[config.mk]
export PLATFORM = asap7
export DESIGN_NAME = obstacle_spawner
export DESIGN_NICKNAME = d
export VERILOG_FILES = /design/src/rtl/obstacle_spawner.sv
export SDC_FILE = /design/constraint.sdc
export NUM_CORES = 1
export LEC_CHECK = 0
export BUFFER_PORTS_ARGS = -buffer_cell BUFx2_ASAP7_75t_R
export CORE_UTILIZATION = 35
export CORNER = BC
export CTS_BUF_LIST = BUFx4_ASAP7_75t_R BUFx8_ASAP7_75t_R
export DETAILED_ROUTE_END_ITERATION = 12
export PLACE_DENSITY_LB_ADDON = 0.08
export SYNTH_ARGS = -nofsm -noshare
export SYNTH_HDL_FRONTEND = slang
export SYNTH_SLANG_ARGS = --single-unit
[constraint.sdc]
# times in ps, capacitances in fF
create_clock -name clk -period 185 [get_ports clk]
set_input_delay 18.5 -clock clk [delete_from_list [all_inputs] [get_ports clk]]
set_output_delay 18.5 -clock clk [all_outputs]
set_load 10 [all_outputs]
[src/rtl/obstacle_spawner.sv]
// obstacle_spawner
// Turns the serial LFSR bit stream into obstacle spawn descriptors. It
// collects 8 random bits, splits them into lane, kind and gap extension,
// waits the gap in frame ticks, and then offers the descriptor downstream
// over a valid/ready handshake.
//
// Ports:
//   clk          system clock
//   rst          synchronous, active-high reset
//   enable       game running (level)
//   rnd_bit      serial random bit, sampled on each edge in GATHER
//   frame_tick   one-cycle pulse per video frame
//   spawn_ready  downstream accepts the descriptor
//   spawn_valid  descriptor offered (registered)
//   spawn_lane   lane index 0..NUM_LANES-1 (registered)
//   spawn_kind   00 missile, 01 h-zapper, 10 v-zapper, 11 coins (registered)
//   spawn_count  completed transfers, wraps at 256 (registered)
//   busy         spawner is not idle (registered)
module obstacle_spawner #(
    parameter int NUM_LANES = 6,
    parameter int GAP_MIN   = 8
) (
    input  logic       clk,
    input  logic       rst,
    input  logic       enable,
    input  logic       rnd_bit,
    input  logic       frame_tick,
    input  logic       spawn_ready,
    output logic       spawn_valid,
    output logic [2:0] spawn_lane,
    output logic [1:0] spawn_kind,
    output logic [7:0] spawn_count,
    output logic       busy
);

    typedef enum logic [1:0] {
        IDLE   = 2'd0,
        GATHER = 2'd1,
        WAIT   = 2'd2,
        OFFER  = 2'd3
    } state_t;

    localparam logic [3:0] NL  = 4'(NUM_LANES);
    localparam logic [7:0] GAP = 8'(GAP_MIN);

    state_t     state, state_next;
    logic [7:0] shreg, shreg_next;
    logic [2:0] bit_cnt, bit_cnt_next;
    logic [7:0] gap_cnt, gap_next;
    logic       prev_valid, prev_valid_next;
    logic [2:0] prev_lane, prev_lane_next;
    logic [2:0] lane_next;
    logic [1:0] kind_next;
    logic [7:0] count_next;
    logic [7:0] sh_shift;

    // Fold the raw 3-bit lane into range, then step past the previous lane
    // so two consecutive obstacles never share a lane.
    function automatic logic [2:0] map_lane(input logic [2:0] raw,
                                            input logic       pv,
                                            input logic [2:0] pl);
        logic [3:0] l;
        l = {1'b0, raw};
        if (l >= NL) begin
            l = l - NL;
        end else begin
            l = l;
        end
        if (pv && (l[2:0] == pl)) begin
            if (l == (NL - 4'd1)) begin
                l = 4'd0;
            end else begin
                l = l + 4'd1;
            end
        end else begin
            l = l;
        end
        return l[2:0];
    endfunction

    // Next-state and next-register logic for the spawn sequencer.
    always_comb begin
        state_next      = state;
        shreg_next      = shreg;
        bit_cnt_next    = bit_cnt;
        gap_next        = gap_cnt;
        prev_valid_next = prev_valid;
        prev_lane_next  = prev_lane;
        lane_next       = spawn_lane;
        kind_next       = spawn_kind;
        count_next      = spawn_count;
        sh_shift        = {shreg[6:0], rnd_bit};

        case (state)
            IDLE: begin
                if (enable) begin
                    state_next   = GATHER;
                    bit_cnt_next = 3'd0;
                end else begin
                    state_next = IDLE;
                end
            end
            GATHER: begin
                if (!enable) begin
                    state_next   = IDLE;
                    bit_cnt_next = 3'd0;
                end else begin
                    shreg_next = sh_shift;
                    if (bit_cnt == 3'd7) begin
                        // 8th sample: descriptor complete, fields taken from
                        // the freshly shifted value.
                        state_next   = WAIT;
                        bit_cnt_next = 3'd0;
                        lane_next    = map_lane(sh_shift[7:5], prev_valid, prev_lane);
                        kind_next    = sh_shift[4:3];
                        gap_next     = GAP + {5'd0, sh_shift[2:0]};
                    end else begin
                        bit_cnt_next = bit_cnt + 3'd1;
                    end
                end
            end
            WAIT: begin
                if (!enable) begin
                    state_next = IDLE;
                end else if (gap_cnt == 8'd0) begin
                    state_next = OFFER;
                end else if (frame_tick) begin
                    gap_next = gap_cnt - 8'd1;
                    if (gap_cnt == 8'd1) begin
                        state_next = OFFER;
                    end else begin
                        state_next = WAIT;
                    end
                end else begin
                    state_next = WAIT;
                end
            end
            OFFER: begin
                // enable is deliberately ignored until the transfer completes.
                if (spawn_valid && spawn_ready) begin
                    count_next      = spawn_count + 8'd1;
                    prev_valid_next = 1'b1;
                    prev_lane_next  = spawn_lane;
                    bit_cnt_next    = 3'd0;
                    state_next      = enable ? GATHER : IDLE;
                end else begin
                    state_next = OFFER;
                end
            end
            default: begin
                state_next = IDLE;
            end
        endcase
    end

    // State and datapath registers; outputs are registered from next state.
    always_ff @(posedge clk) begin
        if (rst) begin
            state       <= IDLE;
            shreg       <= 8'd0;
            bit_cnt     <= 3'd0;
            gap_cnt     <= 8'd0;
            prev_valid  <= 1'b0;
            prev_lane   <= 3'd0;
            spawn_valid <= 1'b0;
            spawn_lane  <= 3'd0;
            spawn_kind  <= 2'd0;
            spawn_count <= 8'd0;
            busy        <= 1'b0;
        end else begin
            state       <= state_next;
            shreg       <= shreg_next;
            bit_cnt     <= bit_cnt_next;
            gap_cnt     <= gap_next;
            prev_valid  <= prev_valid_next;
            prev_lane   <= prev_lane_next;
            spawn_valid <= (state_next == OFFER);
            spawn_lane  <= lane_next;
            spawn_kind  <= kind_next;
            spawn_count <= count_next;
            busy        <= (state_next != IDLE);
        end
    end

endmodule

[asap7_excerpts/config.mk]
# From asap7/config.mk (excerpt)
# The design's config.mk overrides what is set with ?=.
export DONT_USE_CELLS          = *x1p*_ASAP7* *xp*_ASAP7*
export DONT_USE_CELLS          += SDF* ICG*
export MIN_ROUTING_LAYER       ?= M2
export MIN_CLK_ROUTING_LAYER   ?= M4
export MAX_ROUTING_LAYER       ?= M7
[asap7_excerpts/tech.lef]
# From asap7/lef/asap7_tech_1x_201209.lef (excerpt)
LAYER M1
  TYPE ROUTING ;
  DIRECTION VERTICAL ;
  PITCH 0.036 ;
  WIDTH 0.018 ;
END M1
LAYER M2
  TYPE ROUTING ;
  DIRECTION HORIZONTAL ;
  WIDTH 0.018 ;
  PITCH 0.045 0.036 ;
END M2
LAYER M3
  TYPE ROUTING ;
  DIRECTION VERTICAL ;
  PITCH 0.036 ;
  WIDTH 0.018 ;
END M3
LAYER M4
  TYPE ROUTING ;
  DIRECTION HORIZONTAL ;
  PITCH 0.048 ;
  WIDTH 0.024 ;
END M4
LAYER M5
  TYPE ROUTING ;
  DIRECTION VERTICAL ;
  PITCH 0.048 ;
  WIDTH 0.024 ;
END M5
LAYER M6
  TYPE ROUTING ;
  DIRECTION HORIZONTAL ;
  PITCH 0.064 ;
  WIDTH 0.032 ;
END M6
LAYER M7
  TYPE ROUTING ;
  DIRECTION VERTICAL ;
  PITCH 0.064 ;
  WIDTH 0.032 ;
  TYPE ROUTING ;
  DIRECTION VERTICAL ;
END M7
# From asap7/lef/asap7sc7p5t_28_R_1x_220121a.lef (excerpt)
SITE asap7sc7p5t
  CLASS CORE ;
  SIZE 0.054 BY 0.270 ;
END asap7sc7p5t
[asap7_excerpts/setRC.tcl]
# From asap7/setRC.tcl (excerpt)
# Resistance in kohm and capacitance in fF, per um of wire. Final timing uses extracted values instead.
set_layer_rc -layer M2 -resistance 4.62311E-02 -capacitance 1.84542E-01
set_layer_rc -layer M3 -resistance 3.63251E-02 -capacitance 1.53955E-01
set_layer_rc -layer M4 -resistance 2.03083E-02 -capacitance 1.89434E-01
set_layer_rc -layer M5 -resistance 1.93005E-02 -capacitance 1.71593E-01
set_layer_rc -layer M6 -resistance 1.18619E-02 -capacitance 1.76146E-01
set_layer_rc -layer M7 -resistance 1.25311E-02 -capacitance 1.47030E-01
set_wire_rc -signal -resistance 3.23151E-02 -capacitance 1.73323E-01
set_wire_rc -clock -resistance 5.13971E-02 -capacitance 1.44549E-01
[asap7_excerpts/cells.lib]
/* Parts of the Liberty data used for synthesis and timing (excerpt, values as in the source).
   Cells: for some kinds of gate, the type with the most instances after synthesis of run 1. Some
   cells of the worst setup path after layout of run 1 are included. Delay tables are given for some
   arcs of that path. The other tables are samples, cut to their first index points. All files have
   the units and conditions of the first. Everything else is left out. */
/* asap7/lib/NLDM/asap7sc7p5t_AO_RVT_FF_nldm_211120.lib.gz */
library (asap7sc7p5t_AO_RVT_FF_nldm_211120) {
  delay_model : table_lookup;
  capacitive_load_unit (1,ff);
  leakage_power_unit : "1pW";
  time_unit : "1ps";
  voltage_unit : "1V";
  nom_temperature : 0;
  nom_voltage : 0.77;
  operating_conditions (PVT_0P77V_0C) {
    process : 1;
    temperature : 0;
    voltage : 0.77;
  }
  lu_table_template (delay_template_7x7_x1) {
    variable_1 : input_net_transition;
    variable_2 : total_output_net_capacitance;
  }
  cell (AOI21x1_ASAP7_75t_R) {
    area : 0.11664;
    pin (Y) {
      direction : output;
      function : "(!A1 * !B) + (!A2 * !B)";
      max_capacitance : 23.04;
      timing () {
        related_pin : "A2";
        timing_sense : negative_unate;
        timing_type : combinational;
        cell_rise (delay_template_7x7_x1) {
          index_1 ("5, 10, 20, 40, 80, 160, 320");
          index_2 ("0.36, 0.72, 1.44, 2.88, 5.76, 11.52, 23.04");
          values ( \
            "6.61904, 7.57595, 9.43794, 13.1391, 20.4504, 35.0378, 64.2007", \
            "7.76555, 8.77546, 10.6628, 14.3608, 21.6687, 36.3202, 65.4578", \
            "9.39493, 10.5845, 12.7651, 16.7629, 24.143, 38.7732, 67.8957", \
            "11.7534, 13.1869, 15.8286, 20.4805, 28.7235, 43.594, 72.5818", \
            "15.2158, 17.0023, 20.3459, 26.1667, 36.0269, 52.7429, 82.5106", \
            "20.6427, 22.9044, 27.1395, 34.3163, 46.5634, 66.3428, 100.886", \
            "29.273, 32.1719, 37.6842, 47.0505, 62.379, 87.3435, 128.041" \
          );
        }
      }
    }
    pin (A1) {
      direction : input;
      capacitance : 1.23979;
    }
    pin (A2) {
      direction : input;
      capacitance : 1.08977;
    }
    pin (B) {
      direction : input;
      capacitance : 1.24162;
    }
  }
}
/* asap7/lib/NLDM/asap7sc7p5t_INVBUF_RVT_FF_nldm_220122.lib.gz */
library (asap7sc7p5t_INVBUF_RVT_FF_nldm_211120) {
  lu_table_template (delay_template_7x7_x1) {
    variable_1 : input_net_transition;
    variable_2 : total_output_net_capacitance;
  }
  cell (BUFx3_ASAP7_75t_R) {
    area : 0.08748;
    pin (Y) {
      direction : output;
      function : "A";
      max_capacitance : 92.16;
      timing () {
        related_pin : "A";
        timing_sense : positive_unate;
        timing_type : combinational;
        cell_rise (delay_template_7x7_x1) {
          index_1 ("5, 10, 20, 40, 80, 160, 320");
          index_2 ("1.44, 2.88, 5.76, 11.52, 23.04, 46.08, 92.16");
          values ( \
            "11.5991, 13.2707, 16.1685, 21.4832, 31.7658, 52.1587, 92.8633", \
            "13.1278, 14.7776, 17.6644, 22.9715, 33.2555, 53.6453, 94.3518", \
            "15.8255, 17.495, 20.3944, 25.6585, 35.9459, 56.3511, 97.0527", \
            "19.397, 21.1285, 24.0605, 29.4169, 39.6587, 60.0748, 100.767", \
            "24.01, 25.8579, 28.8689, 34.2457, 44.549, 64.9698, 105.804", \
            "29.7434, 31.8028, 35.0564, 40.4207, 50.6544, 71.1613, 111.883", \
            "36.184, 38.5544, 42.1955, 48.0169, 58.3653, 78.6883, 119.356" \
          );
        }
      }
    }
    pin (A) {
      direction : input;
      capacitance : 0.693513;
    }
  }
  cell (INVx1_ASAP7_75t_R) {
    area : 0.04374;
    leakage_power () {
      value : 32.6162;
    }
    pin (Y) {
      direction : output;
      function : "!A";
      max_capacitance : 46.08;
    }
    pin (A) {
      direction : input;
      capacitance : 0.683716;
    }
  }
}
/* asap7/lib/NLDM/asap7sc7p5t_OA_RVT_FF_nldm_211120.lib.gz */
library (asap7sc7p5t_OA_RVT_FF_nldm_211120) {
  cell (OA211x2_ASAP7_75t_R) {
    area : 0.11664;
    leakage_power () {
      value : 109.87;
    }
    pin (Y) {
      direction : output;
      function : "(A1 * B * C) + (A2 * B * C)";
      max_capacitance : 92.16;
    }
    pin (A1) {
      direction : input;
      capacitance : 0.541166;
    }
    pin (A2) {
      direction : input;
      capacitance : 0.570419;
    }
    pin (B) {
      direction : input;
      capacitance : 0.437017;
    }
    pin (C) {
      direction : input;
      capacitance : 0.447261;
    }
  }
}
/* asap7/lib/NLDM/asap7sc7p5t_SIMPLE_RVT_FF_nldm_211120.lib.gz */
library (asap7sc7p5t_SIMPLE_RVT_FF_nldm_250407) {
  cell (NAND2x1_ASAP7_75t_R) {
    area : 0.08748;
    cell_leakage_power : 73.0228;
    leakage_power () {
      value : 73.0228;
    }
    pin (Y) {
      direction : output;
      function : "(!A) + (!B)";
      max_capacitance : 46.08;
    }
    pin (A) {
      direction : input;
      capacitance : 1.07898;
    }
    pin (B) {
      direction : input;
      capacitance : 1.08055;
    }
  }
}
/* asap7/lib/NLDM/asap7sc7p5t_SEQ_RVT_FF_nldm_220123.lib */
library (asap7sc7p5t_SEQ_RVT_FF_nldm_220123) {
  power_lut_template (passive_power_template_7x1) {
    variable_1 : input_transition_time;
  }
  cell (DFFHQNx1_ASAP7_75t_R) {
    area : 0.2916;
    leakage_power () {
      value : 150.698;
    }
    pin (QN) {
      direction : output;
      function : "IQN";
      max_capacitance : 46.08;
    }
    pin (CLK) {
      direction : input;
      capacitance : 0.52201;
      internal_power () {
        when : "(!D * !QN)";
        fall_power (passive_power_template_7x1) {
          index_1 ("5, 10");
          values ( \
            "0.729938, 0.724046" \
          );
        }
      }
    }
    pin (D) {
      direction : input;
      capacitance : 0.62135;
    }
    ff (IQN,IQNN) {
      clocked_on : "CLK";
      next_state : "!D";
    }
  }
}
Cells and area after synthesis of run 1, for the excerpt's cell types

Cells by type:

| cell             | count | area of all instances (µm²) |
|---|---|---|
| DFFHQNx1         | 39    | 11.372 |
| INVx1            | 29    | 1.268 |
| OA211x2          | 14    | 1.633 |
| NAND2x1          | 14    | 1.225 |
| AOI21x1          | 13    | 1.516 |
| other types (24) | 114   | 11.474 |
| all cells        | 223   | 28.489 |

Cell delays on the worst setup path of the routed design of run 1

With extracted wires. A load is pins plus wire; the timer also models wire resistance, so a delay can differ from the table's value at that load.

Path kind: flip-flop to flip-flop
Clock arrival at the launching flip-flop: 41.3 ps

Arc by arc:

| cell     | pins      | edges        | wire delay to the input (ps) | input transition (ps) | fanout | output load (fF) | arc delay (ps) | output arrival (ps) |
|---|---|---|---|---|---|---|---|---|
| DFFHQNx1 | CLK to QN | rise to rise | 0.0                          | 18.0                  | 4      | 3.22             | 47.1           | 88.5 |
| BUFx3    | A to Y    | rise to rise | 0.3                          | 28.2                  | 2      | 1.60             | 17.4           | 106.2 |
| BUFx3    | A to Y    | rise to rise | 0.1                          | 7.3                   | 13     | 11.60            | 20.9           | 127.2 |
| NAND2x1  | B to Y    | rise to fall | 3.2                          | 29.4                  | 4      | 3.38             | 16.7           | 147.1 |
| BUFx3    | A to Y    | fall to fall | 0.2                          | 22.9                  | 6      | 4.73             | 20.6           | 167.9 |
| AO21x1   | B to Y    | fall to fall | 0.7                          | 12.4                  | 1      | 1.23             | 18.1           | 186.7 |
| AOI21x1  | A2 to Y   | fall to rise | 0.1                          | 9.7                   | 1      | 0.69             | 8.6            | 195.4 |
| OA21x2   | A2 to Y   | rise to rise | 0.0                          | 13.0                  | 1      | 0.69             | 16.1           | 211.5 |

Arrival: 211.6 ps
Required time: 219.6 ps
Setup slack: 8.0 ps

==> results of run 1 <==
## metal layers
layer,share of wire,vias up,GRT usage
M5,0.018,0,0.01502
M4,0.054,13,0.01708
M1,-,868,-
M2,0.45,1098,0.1323
M6,0,0,0
M7,0,-,0
M3,0.48,87,0.1143
## registers in the layout (all words and copies together), names as in the netlist
| signal | count |
|---|---|
| bit_cnt | 3 |
| busy | 1 |
| gap_cnt | 8 |
| prev_lane | 3 |
| prev_valid | 1 |
| shreg | 7 |
| spawn_count | 8 |
| spawn_kind | 2 |
| spawn_lane | 3 |
| spawn_valid | 1 |
| state | 2 |
## cell type report
| type | instances | area (um2) | share of cell area |
|---|---|---|---|
| Clock buffer | 7 | 0.8602 | 0.02493 |
| Clock inverter | 1 | 0.08748 | 0.002535 |
| Inverter | 29 | 1.268 | 0.03676 |
| Multi-Input combinational cell | 142 | 14.68 | 0.4254 |
| Sequential cell | 39 | 11.37 | 0.3295 |
| Tap cell | 66 | 1.925 | 0.05577 |
| Timing Repair Buffer | 53 | 4.316 | 0.1251 |
## worst paths after layout
kind	end	start	slack [ps]	cells past startpoint
max reg2reg	gap_cnt[2]	state[0]	8	7
min	prev_valid	rst	0.5	3
min reg2reg	shreg[3]	shreg[2]	36	1
max	gap_cnt[2]	state[0]	8	7
## per-stage QoR
step | hold WS, ps | power, mW | TNS, ps
after global placement | 35.53 | 0.3834 | 0
after floorplan | 24.09 | 0.3727 | -0.7946
final | 0.5114 | 0.5999 | 0
after CTS | 0.3336 | 0.6029 | 0
after global routing | 0.4349 | 0.6126 | 0
after detailed placement | 35.80 | 0.3829 | 0
## worst reg2reg max path: cells and delay by family (launching register included)
family / cells / stage delay (ps)
buffers and inverters: 3 / 60
flip-flops: 1 / 47
AO/OA/AOI/OAI: 3 / 44
AND/OR/NAND/NOR: 1 / 20
## layout by cell type (no fill, tap or decap), drive strengths merged, types with 8 or more instances in the layout
master  Yosys  layout
AND3       11      11
AO21       11      11
AOI21      13      13
BUF        13      60
DFFHQN     39      39
INV        29      30
NAND2      15      15
OA21        8       8
OA211      14      14
OAI21      13      13
OR2        10      10
OR3        14      14
## what timing repair did
item	4_1_cts	5_1_grt
hold buffers	2	0
hold endpoints to repair	3	0
endpoints found under the setup margin	0	0
setup buffers	0	0
## report_power, final
part	internal, mW	switching (mW)	total [mW]	leakage [nW]
Combinational	0.0193	0.0277	0.0470	16.6
Sequential	0.321	0.00327	0.324	6.41
Clock	0.117	0.112	0.228	0.750
## cell families after synthesis
logic type / count (synthesis)
flip-flops: 39
buffers and inverters: 42
AND/OR/NAND/NOR: 71
AO/OA/AOI/OAI: 68
XOR/XNOR: 3
==> qor.yml, run 1 <==
design.core.area_um2: 79.87
utilization: 0.4321
crit_type: "flop to flop"
fp.dieArea_um2: 121.5
critPathTopFamily: "buffers and inverters"
synthAdderAreaFrac: 0
pre_cts_ws_ps: 4.937
place_congestion: 0.5440
grt_max_degree: 14
power_density_nw_per_um2: 17380
slowest_stage: "DFFHQNx1"
fp.dieH_um: 11.02
wl_per_cell_um: 1.605
ys_types: 29
ys.flop_type: "DFFHQNx1"
root_buffer: "BUFx4"
io_pins: 21
timing.final.ws_setup_ps: 8.038
ys_ff_latch: 39
start_kind: "flop"
dp_cells: 327
synth_common_cells: "39 x DFFHQNx1, 29 x INVx1, 14 x NAND2x1, 14 x OA211x2, 14 x OR3x1"
layout_min_cycle_time_ps: 177.0
grt.total_usage: 0.05735
synth-compound-area-share: 0.2682
ir_worst_vdd_mv: 4.421
setup_violations: 0
tightest_slew_ps: 67.06
fin_worst_skew_ps: 2.478
grt_pass1_vias: 1996
rows: 33
synthCells: 223
synthTopCellsByArea: "DFFHQNx1 40%, OA211x2 5.7%, AOI21x1 5.3%, OAI21x1 5.3%, INVx1 4.5%"
worstPathMaxFanout: 13
slowest_delay_ps: 47
layout.nets: 276
drt_wl_total_um: 541
nFillCells: 409
maxCapViolations: 0
dr.pass1.iters: 3
critical_path_required_ps: 220
yosysTopAreaCell: "DFFHQNx1"
viasPerCell: 6.131
yosys.area_share.simple: 0.2298
wl_m2_um: 241
status: "finished clean"
ant_nets: 0
vias: 2066
yosysWarnings: 1
grt_overflow_total: 0
syn2layout_area_growth_pct: 21.14
dr.first_iter.drc_count: 38
synth.most_common_cell: "DFFHQNx1"
path_clk_slew_ps: 18
syn_nets: 229
n_antenna_cell: 0
drc: 0
portBuffers: 20
dp_hpwl_um: 417.1
cts-htree-levels: 2
min_path_type: "input port to flop"
yosysSeqAreaShare: 0.3992
cts_tree: "built"
die_w_um: 11.02
dpl_cell_area_um2: 33.42
clk_path_buf_depth: 2
syn-cell-area_um2: 28.49
synth_top_area_share: 0.3992
clock_sinks: 39
syn_avg_cell_area_um2: 0.1278
cpMostUsedCell: "BUFx3"
final_cells: 337
crit_buf_inv: 3
slew_violations: 0
clock_latency_ps: 42
crit_path_end_kind: "flop"
max_clock_freq_mhz: 5651
cp.arrival_ps: 212
rsz0062_at_grt: "no"
wl_m4_um: 29
cts_resized: 0
path_cells: "BUFx3 -> BUFx3 -> NAND2x1 -> BUFx3 -> AO21x1 -> AOI21x1 -> OA21x2"
stdcell_area_um2: 34.51
drive_above_1_share: 0.3875
grt_pass1_wl_um: 910
m3_length_um: 259
hold_violations: 0
synthXorXnorAreaFrac: 0.01740
fin_crit_sh: 0.9565
leakagePower_nw: 23.79
synth_comb_area_leader: "compound AO/OA/AOI/OAI gates"
async_reset_ff_frac: 0
relSlewSlack: 0.7904
cts_buffers: 5
floorplan.initialDensity: 0.3567
No activity file was read; power rests on OpenSTA's default activity.
==> run 2, diff against run 1 <==
--- a/config.mk
+++ b/config.mk
@@ -5,10 +5,12 @@
 export SDC_FILE = /design/constraint.sdc
 export NUM_CORES = 1
 export LEC_CHECK = 0
+export ABC_AREA = 1
 export BUFFER_PORTS_ARGS = -buffer_cell BUFx2_ASAP7_75t_R
 export CORE_UTILIZATION = 35
 export CORNER = BC
 export CTS_BUF_LIST = BUFx4_ASAP7_75t_R BUFx8_ASAP7_75t_R
+export CTS_CLUSTER_DIAMETER = 5
 export DETAILED_ROUTE_END_ITERATION = 12
 export PLACE_DENSITY_LB_ADDON = 0.08
 export SYNTH_ARGS = -nofsm -noshare
==> qor.yml, run 2 <==
critical_path_required_ps: 214  # -6 ps
yosysWarnings: 1  # unchanged
ir_worst_vdd_mv: 4.546  # +2.8%
dr.pass1.iters: 4  # +1
ys_ff_latch: 39  # unchanged
slowest_stage: "DFFHQNx1"
slew_violations: 0  # unchanged
rsz0062_at_grt: "no"
setup_violations: 0  # unchanged
hold_violations: 0  # unchanged
layout_commonest_cell: "DFFHQNx1"
whs_path_depth: 3  # unchanged
hold_ws_ps: 8.817  # +8.305 ps
finalPower_uw: 604.1  # +0.70%
max_clock_freq_mhz: 5706  # +0.97%
stdcell_area_um2: 36.57  # +6.0%
fin_crit_sh: 0.9473  # -0.009202
syn-cell-area_um2: 30.40  # +6.7%
path_cells: "NOR2x1 -> AND2x2 -> INVx1 -> NAND2x1 -> NAND2x2 -> NOR2x2 -> BUFx3 -> OAI21x1 -> AOI21x1"
grt_pass1_vias: 1917  # -4.0%
grt_max_degree: 23  # +9
die_w_um: 11.32  # +2.7%
synth.most_common_cell: "DFFHQNx1"
place_congestion: 0.5095  # -6.3%
drive_above_1_share: 0.3460  # -0.04143
worst_hold_startpoint: "enable"
cp.arrival_ps: 204  # -7 ps
n_antenna_cell: 0  # unchanged
drt_wl_total_um: 531  # -1.8%
fin_worst_skew_ps: 2.669  # +0.1910 ps
async_reset_ff_frac: 0  # unchanged
fp.dieArea_um2: 128.1  # +5.5%
wl_per_cell_um: 1.487  # -7.3%
critPathTopFamily: "simple AND/OR/NAND/NOR gates"
min_to: "busy"
slowest_delay_ps: 41  # -6 ps
utilization: 0.4289  # -0.003227
regArea_um2: 11.39  # +0.13%
cts_buffers: 5  # unchanged
crit_type: "flop to flop"
drc: 0  # unchanged
path_clk_slew_ps: 18  # about the same
status: "finished clean"
largestRegisters: "gap_cnt x8, spawn_count x8, shreg x7"
yosysSeqAreaShare: 0.3741  # -0.02508
synth_top_area_share: 0.3741  # -0.02508
clock_sinks: 39  # unchanged
synthCells: 238  # +6.7%
viasPerCell: 5.669  # -7.5%
dp_cells: 346  # +5.8%
layout.nets: 294  # +6.5%
synthTopCellsByArea: "DFFHQNx1 37%, AOI21x1 8.1%, NOR2x1 6.9%, OA21x2 6.0%, AO21x1 5.2%"
timing.final.ws_setup_ps: 9.741  # +1.702 ps
dr.first_iter.drc_count: 47  # +24%
clock_latency_ps: 42  # about the same
ant_nets: 0  # unchanged
ys.flop_type: "DFFHQNx1"
nFillCells: 462  # +13%
floorplan.initialDensity: 0.3565  # about the same
syn_avg_cell_area_um2: 0.1277  # about the same
r2r_start: "bit_cnt[1]"
vias: 2024  # -2.0%
min_path_type: "input port to flop"
start_kind: "flop"
regToRegEndpoint: "gap_cnt[3]"
design.core.area_um2: 85.26  # +6.8%
io_pins: 21  # unchanged
portBuffers: 20  # unchanged
setup_tns_ps: 0  # unchanged
rows: 34  # +3.0%
multiInputGateArea_um2: 16.80  # +14%
reg2reg_depth: 9  # +2
grt_pass1_wl_um: 876  # -3.7%
clk_path_buf_depth: 2  # unchanged
syn2layout_area_growth_pct: 20.29
dpl_cell_area_um2: 35.55  # +6.4%
dp_hpwl_um: 405.3  # -2.8%
power_density_nw_per_um2: 16520  # -5.0%
fp.dieH_um: 11.32  # +2.7%
mostFrequentLayoutCells: "38 x DFFHQNx1, 35 x INVx1, 26 x BUFx3"
worstPathMaxFanout: 6  # -7
syn_nets: 244  # +6.6%
root_buffer: "BUFx4"
grt.total_usage: 0.05503  # -0.002328
synth_common_cells: "39 x DFFHQNx1, 35 x INVx1, 24 x NOR2x1"
cts_tree: "built"
tightest_slew_ps: 104.4  # +37.29 ps
layout_min_cycle_time_ps: 175.3  # -1.702 ps
cts-htree-levels: 2  # unchanged
grt_overflow_total: 0  # unchanged
leakagePower_nw: 23.89  # +0.42%
final_cells: 357  # +5.9%
crit_buf_inv: 2  # -1
pre_cts_ws_ps: 6.359  # +1.422 ps
relSlewSlack: 0.6739  # -0.1165
rrSetupSlack_ps: 10  # +2 ps
yosysTopAreaCell: "DFFHQNx1"
maxCapViolations: 0  # unchanged
ys_types: 28  # -3.4%
crit_path_end_kind: "flop"
-- run 2: kinds of logic after synthesis --
group | Yosys count | synth area share
AOI/OAI and AO/OA | 78 | 0.2839
DFF | 39 | 0.3741
xor gates and xnor gates | 9 | 0.04748
buffers and inverters | 43 | 0.07338
and+or+nand+nor | 69 | 0.2211
-- run 2: worst max path at each step --
stage                          start    endpoint  slack [ps]  depth (start not counted)
final                     bit_cnt[1]  gap_cnt[3]          10                          9
after global routing      gap_cnt[0]  gap_cnt[3]           2                          8
after CTS                   state[0]  gap_cnt[3]           4                          7
after detailed placement    state[0]  gap_cnt[3]           6                          7
after global placement      state[0]  gap_cnt[3]           5                          7
after floorplan           bit_cnt[0]  gap_cnt[0]         0.8                          8
-- run 2: tightest hold or removal path, cell delays in order --
cell,delay (ps)
BUFx2,10
BUFx2,16
OA21x2,18
-- run 2: what timing repair did --
| item | 4_1_cts | 5_1_grt |
|---|---|---|
| endpoints found under the setup margin | 0 | 3 |
| hold buffers | 2 | 0 |
| endpoints found under the hold margin | 2 | 0 |
| setup buffers | 0 | 1 |
| resized for setup | 0 | 1 |
-- run 2: final cells by class --
cell class                 count  share of cell area
inverter                      38             0.04785
multi-input combinational    156              0.4593
timing repair buffer          48              0.1061
sequential                    39              0.3114
tap                           68             0.05423
clock inverter                 1            0.001595
clock buffer                   7             0.01954
-- run 2: per-layer routing --
| layer | track usage | wire, um |
|---|---|---|
| M3 | 0.1016 | 240 |
| M6 | 0 | 0 |
| M5 | 0.01732 | 13 |
| M7 | 0 | 0 |
| M2 | 0.1311 | 249 |
| M4 | 0.01992 | 27 |
-- run 2: report_power, final --
group | internal (mW) | switching (mW) | leakage [nW]
combinational | 0.0338 | 0.0441 | 16.9
clock | 0.0921 | 0.105 | 0.565
sequential | 0.324 | 0.00491 | 6.45
==> run 3, diff against run 2 <==
--- a/config.mk
+++ b/config.mk
@@ -7,12 +7,15 @@
 export LEC_CHECK = 0
 export ABC_AREA = 1
 export BUFFER_PORTS_ARGS = -buffer_cell BUFx2_ASAP7_75t_R
+export CORE_MARGIN = 0.5
 export CORE_UTILIZATION = 35
 export CORNER = BC
 export CTS_BUF_LIST = BUFx4_ASAP7_75t_R BUFx8_ASAP7_75t_R
 export CTS_CLUSTER_DIAMETER = 5
 export DETAILED_ROUTE_END_ITERATION = 12
 export PLACE_DENSITY_LB_ADDON = 0.08
+export RECOVER_POWER = 100
+export SETUP_SLACK_MARGIN = 40.0
 export SYNTH_ARGS = -nofsm -noshare
 export SYNTH_HDL_FRONTEND = slang
 export SYNTH_SLANG_ARGS = --single-unit
==> qor.yml, run 3 (synthesis gave the netlist of run 2 again) <==
worst_hold_startpoint: "rnd_bit"
syn2layout_area_growth_pct: 33.96
critPathLaunch: "state[0]"
clk_path_buf_depth: 2  # unchanged
fin_worst_skew_ps: 2.093  # -0.5755 ps
critPathTopFamily: "buffers and inverters"
power.switching_uw: 162.6  # +5.4%
critical_path_required_ps: 220  # +6 ps
power_frac_comb: 0.139  # +0.010
slew_violations: 0  # unchanged
clock_power_share: 0.338  # +0.011
final_cells: 382  # +7.0%
dp_cells: 337  # -2.6%
min_path_type: "input port to flop"
cts-htree-levels: 2  # unchanged
dp_hpwl_um: 391.8  # -3.3%
clock_sinks: 39  # unchanged
nFillCells: 465  # +0.65%
ant_nets: 0  # unchanged
maxCapViolations: 0  # unchanged
grt.total_usage: 0.06705  # +0.01202
switching_share: 0.2582  # +0.002745
fp.dieH_um: 10.32  # -8.8%
rows: 34  # unchanged
place_congestion: 0.4930  # -3.2%
p_int_uw: 467.2  # +3.9%
fin_crit_sh: 0.9564  # +0.009008
viasPerCell: 5.654  # -0.26%
slowest_delay_ps: 55  # +14 ps
dr.pass1.iters: 2  # -2
setup_tns_ps: 0  # unchanged
grt_pass1_wl_um: 921  # +5.1%
n_antenna_cell: 0  # unchanged
crit_type: "flop to flop"
path_clk_slew_ps: 18  # about the same
vias: 2160  # +6.7%
worstPathMaxFanout: 5  # -1
floorplan.initialDensity: 0.3586  # +0.002086
status: "finished clean"
pre_cts_ws_ps: 4.126  # -2.234 ps
crit_buf_inv: 3  # +1
die_w_um: 10.32  # -8.8%
hold_violations: 0  # unchanged
cp.arrival_ps: 211  # +7 ps
slowest_stage: "DFFHQNx2"
mostFrequentLayoutCells: "37 x DFFHQNx1, 32 x BUFx3, 28 x BUFx2"
max_clock_freq_mhz: 5652  # -0.94%
power_density_nw_per_um2: 15470  # -6.4%
ir_worst_vdd_mv: 3.809  # -16%
relSlewSlack: 0.7099  # +0.03600
start_kind: "flop"
dr.first_iter.drc_count: 43  # -8.5%
io_pins: 21  # unchanged
layout.nets: 319  # +8.5%
r2r_start: "state[0]"
design.core.area_um2: 84.77  # -0.58%
tightest_slew_ps: 92.84  # -11.52 ps
grt_max_degree: 23  # unchanged
crit_path_end_kind: "flop"
hold_ws_ps: 9.176  # +0.3592 ps
cts_buffers: 5  # unchanged
drc: 0  # unchanged
fp.dieArea_um2: 106.5  # -17%
multiInputGateArea_um2: 17.74  # +5.6%
grt_pass1_vias: 2017  # +5.2%
power_frac_seq: 0.523  # -0.021
grt_overflow_total: 0  # unchanged
wl_per_cell_um: 1.458  # -2.0%
leakagePower_nw: 29.57  # +24%
regArea_um2: 11.40  # +0.13%
layout_min_cycle_time_ps: 176.9  # +1.666 ps
root_buffer: "BUFx4"
drt_wl_total_um: 557  # +4.9%
largestRegisters: "gap_cnt x8, spawn_count x8, shreg x7"
portBuffers: 20  # unchanged
rsz0062_at_grt: "yes"
timing.final.ws_setup_ps: 8.074  # -1.666 ps
cts_tree: "built"
setup_violations: 0  # unchanged
cpMostUsedCell: "BUFx2"
clock_latency_ps: 42  # about the same
path_cells: "BUFx2 -> NOR2x2 -> AND3x4 -> BUFx6f -> BUFx2 -> AO21x1 -> AOI21x1"
drive_above_1_share: 0.4713  # +0.1253
layout_commonest_cell: "DFFHQNx1"
==> run 3: changes by cell type in the layout (fill, tap and decap cells not counted), moves of 5 or more <==
cell    previous run  this run
INVx1             35        25
BUFx3             26        32
INVx2              3         8
BUFx2             22        28
BUFx6f             0        11
NOR2x1            24        17
NOR2x2             4        11
==> run 3: power groups by stage <==
stage	registers [mW]	logic (mW)	clock network, mW
detailed placement	0.341	0.0761	0
finish	0.329	0.0876	0.213
floorplan	0.341	0.0630	0
CTS	0.329	0.0862	0.216
global placement	0.341	0.0764	0
global route	0.329	0.0916	0.225
==> run 3: path summary, 6_finish.rpt <==
check                                     end  slack, ps  cells past startpoint
worst min-delay path                 shreg[0]          9                      3
worst max register to register   prev_lane[0]          8                      7
worst max-delay path             prev_lane[0]          8                      7
worst min register to register  spawn_kind[1]         35                      1
==> run 3: per-layer routing <==
layer | vias to the layer above | global-route usage | routed length [um]
M7 | - | 0 | 0
M6 | 0 | 0 | 0
M5 | 0 | 0.01362 | 7
M4 | 12 | 0.02136 | 22
M3 | 56 | 0.1293 | 270
M2 | 1168 | 0.1613 | 257
M1 | 924 | - | -
==> run 3: stage by stage <==
step                      power (mW)  utilization  instance area (um2)
after floorplan               0.4037            -                31.03
after global placement        0.4172       0.4174                35.39
after detailed placement      0.4169       0.4174                35.39
after CTS                     0.6315       0.4701                39.85
after global routing          0.6462       0.4804                40.72
final                         0.6299       0.4804                40.72
==> run 3: layout make-up <==
class / count / area share
tap: 68 / 0.04869
clock inverter: 1 / 0.001432
inverter: 38 / 0.05084
clock buffer: 7 / 0.01933
multi-input combinational: 156 / 0.4357
sequential: 39 / 0.2800
timing repair buffer: 73 / 0.1640
==> run 3: what timing repair did <==
action / 4_1_cts / 5_1_grt
hold buffers: 2 / 0
setup buffers: 22 / 12
endpoints found under the hold margin: 2 / 0
cloned: 1 / 0
pin swaps: 14 / 9
endpoints found under the setup margin: 45 / 49
resized for setup: 38 / 20
==> run 3: worst reg2reg max path, stage delays in order (launching register included) <==
cell	delay, ps
DFFHQNx2	55
BUFx2	24
NOR2x2	10
AND3x4	19
BUFx6f	15
BUFx2	19
AO21x1	18
AOI21x1	9
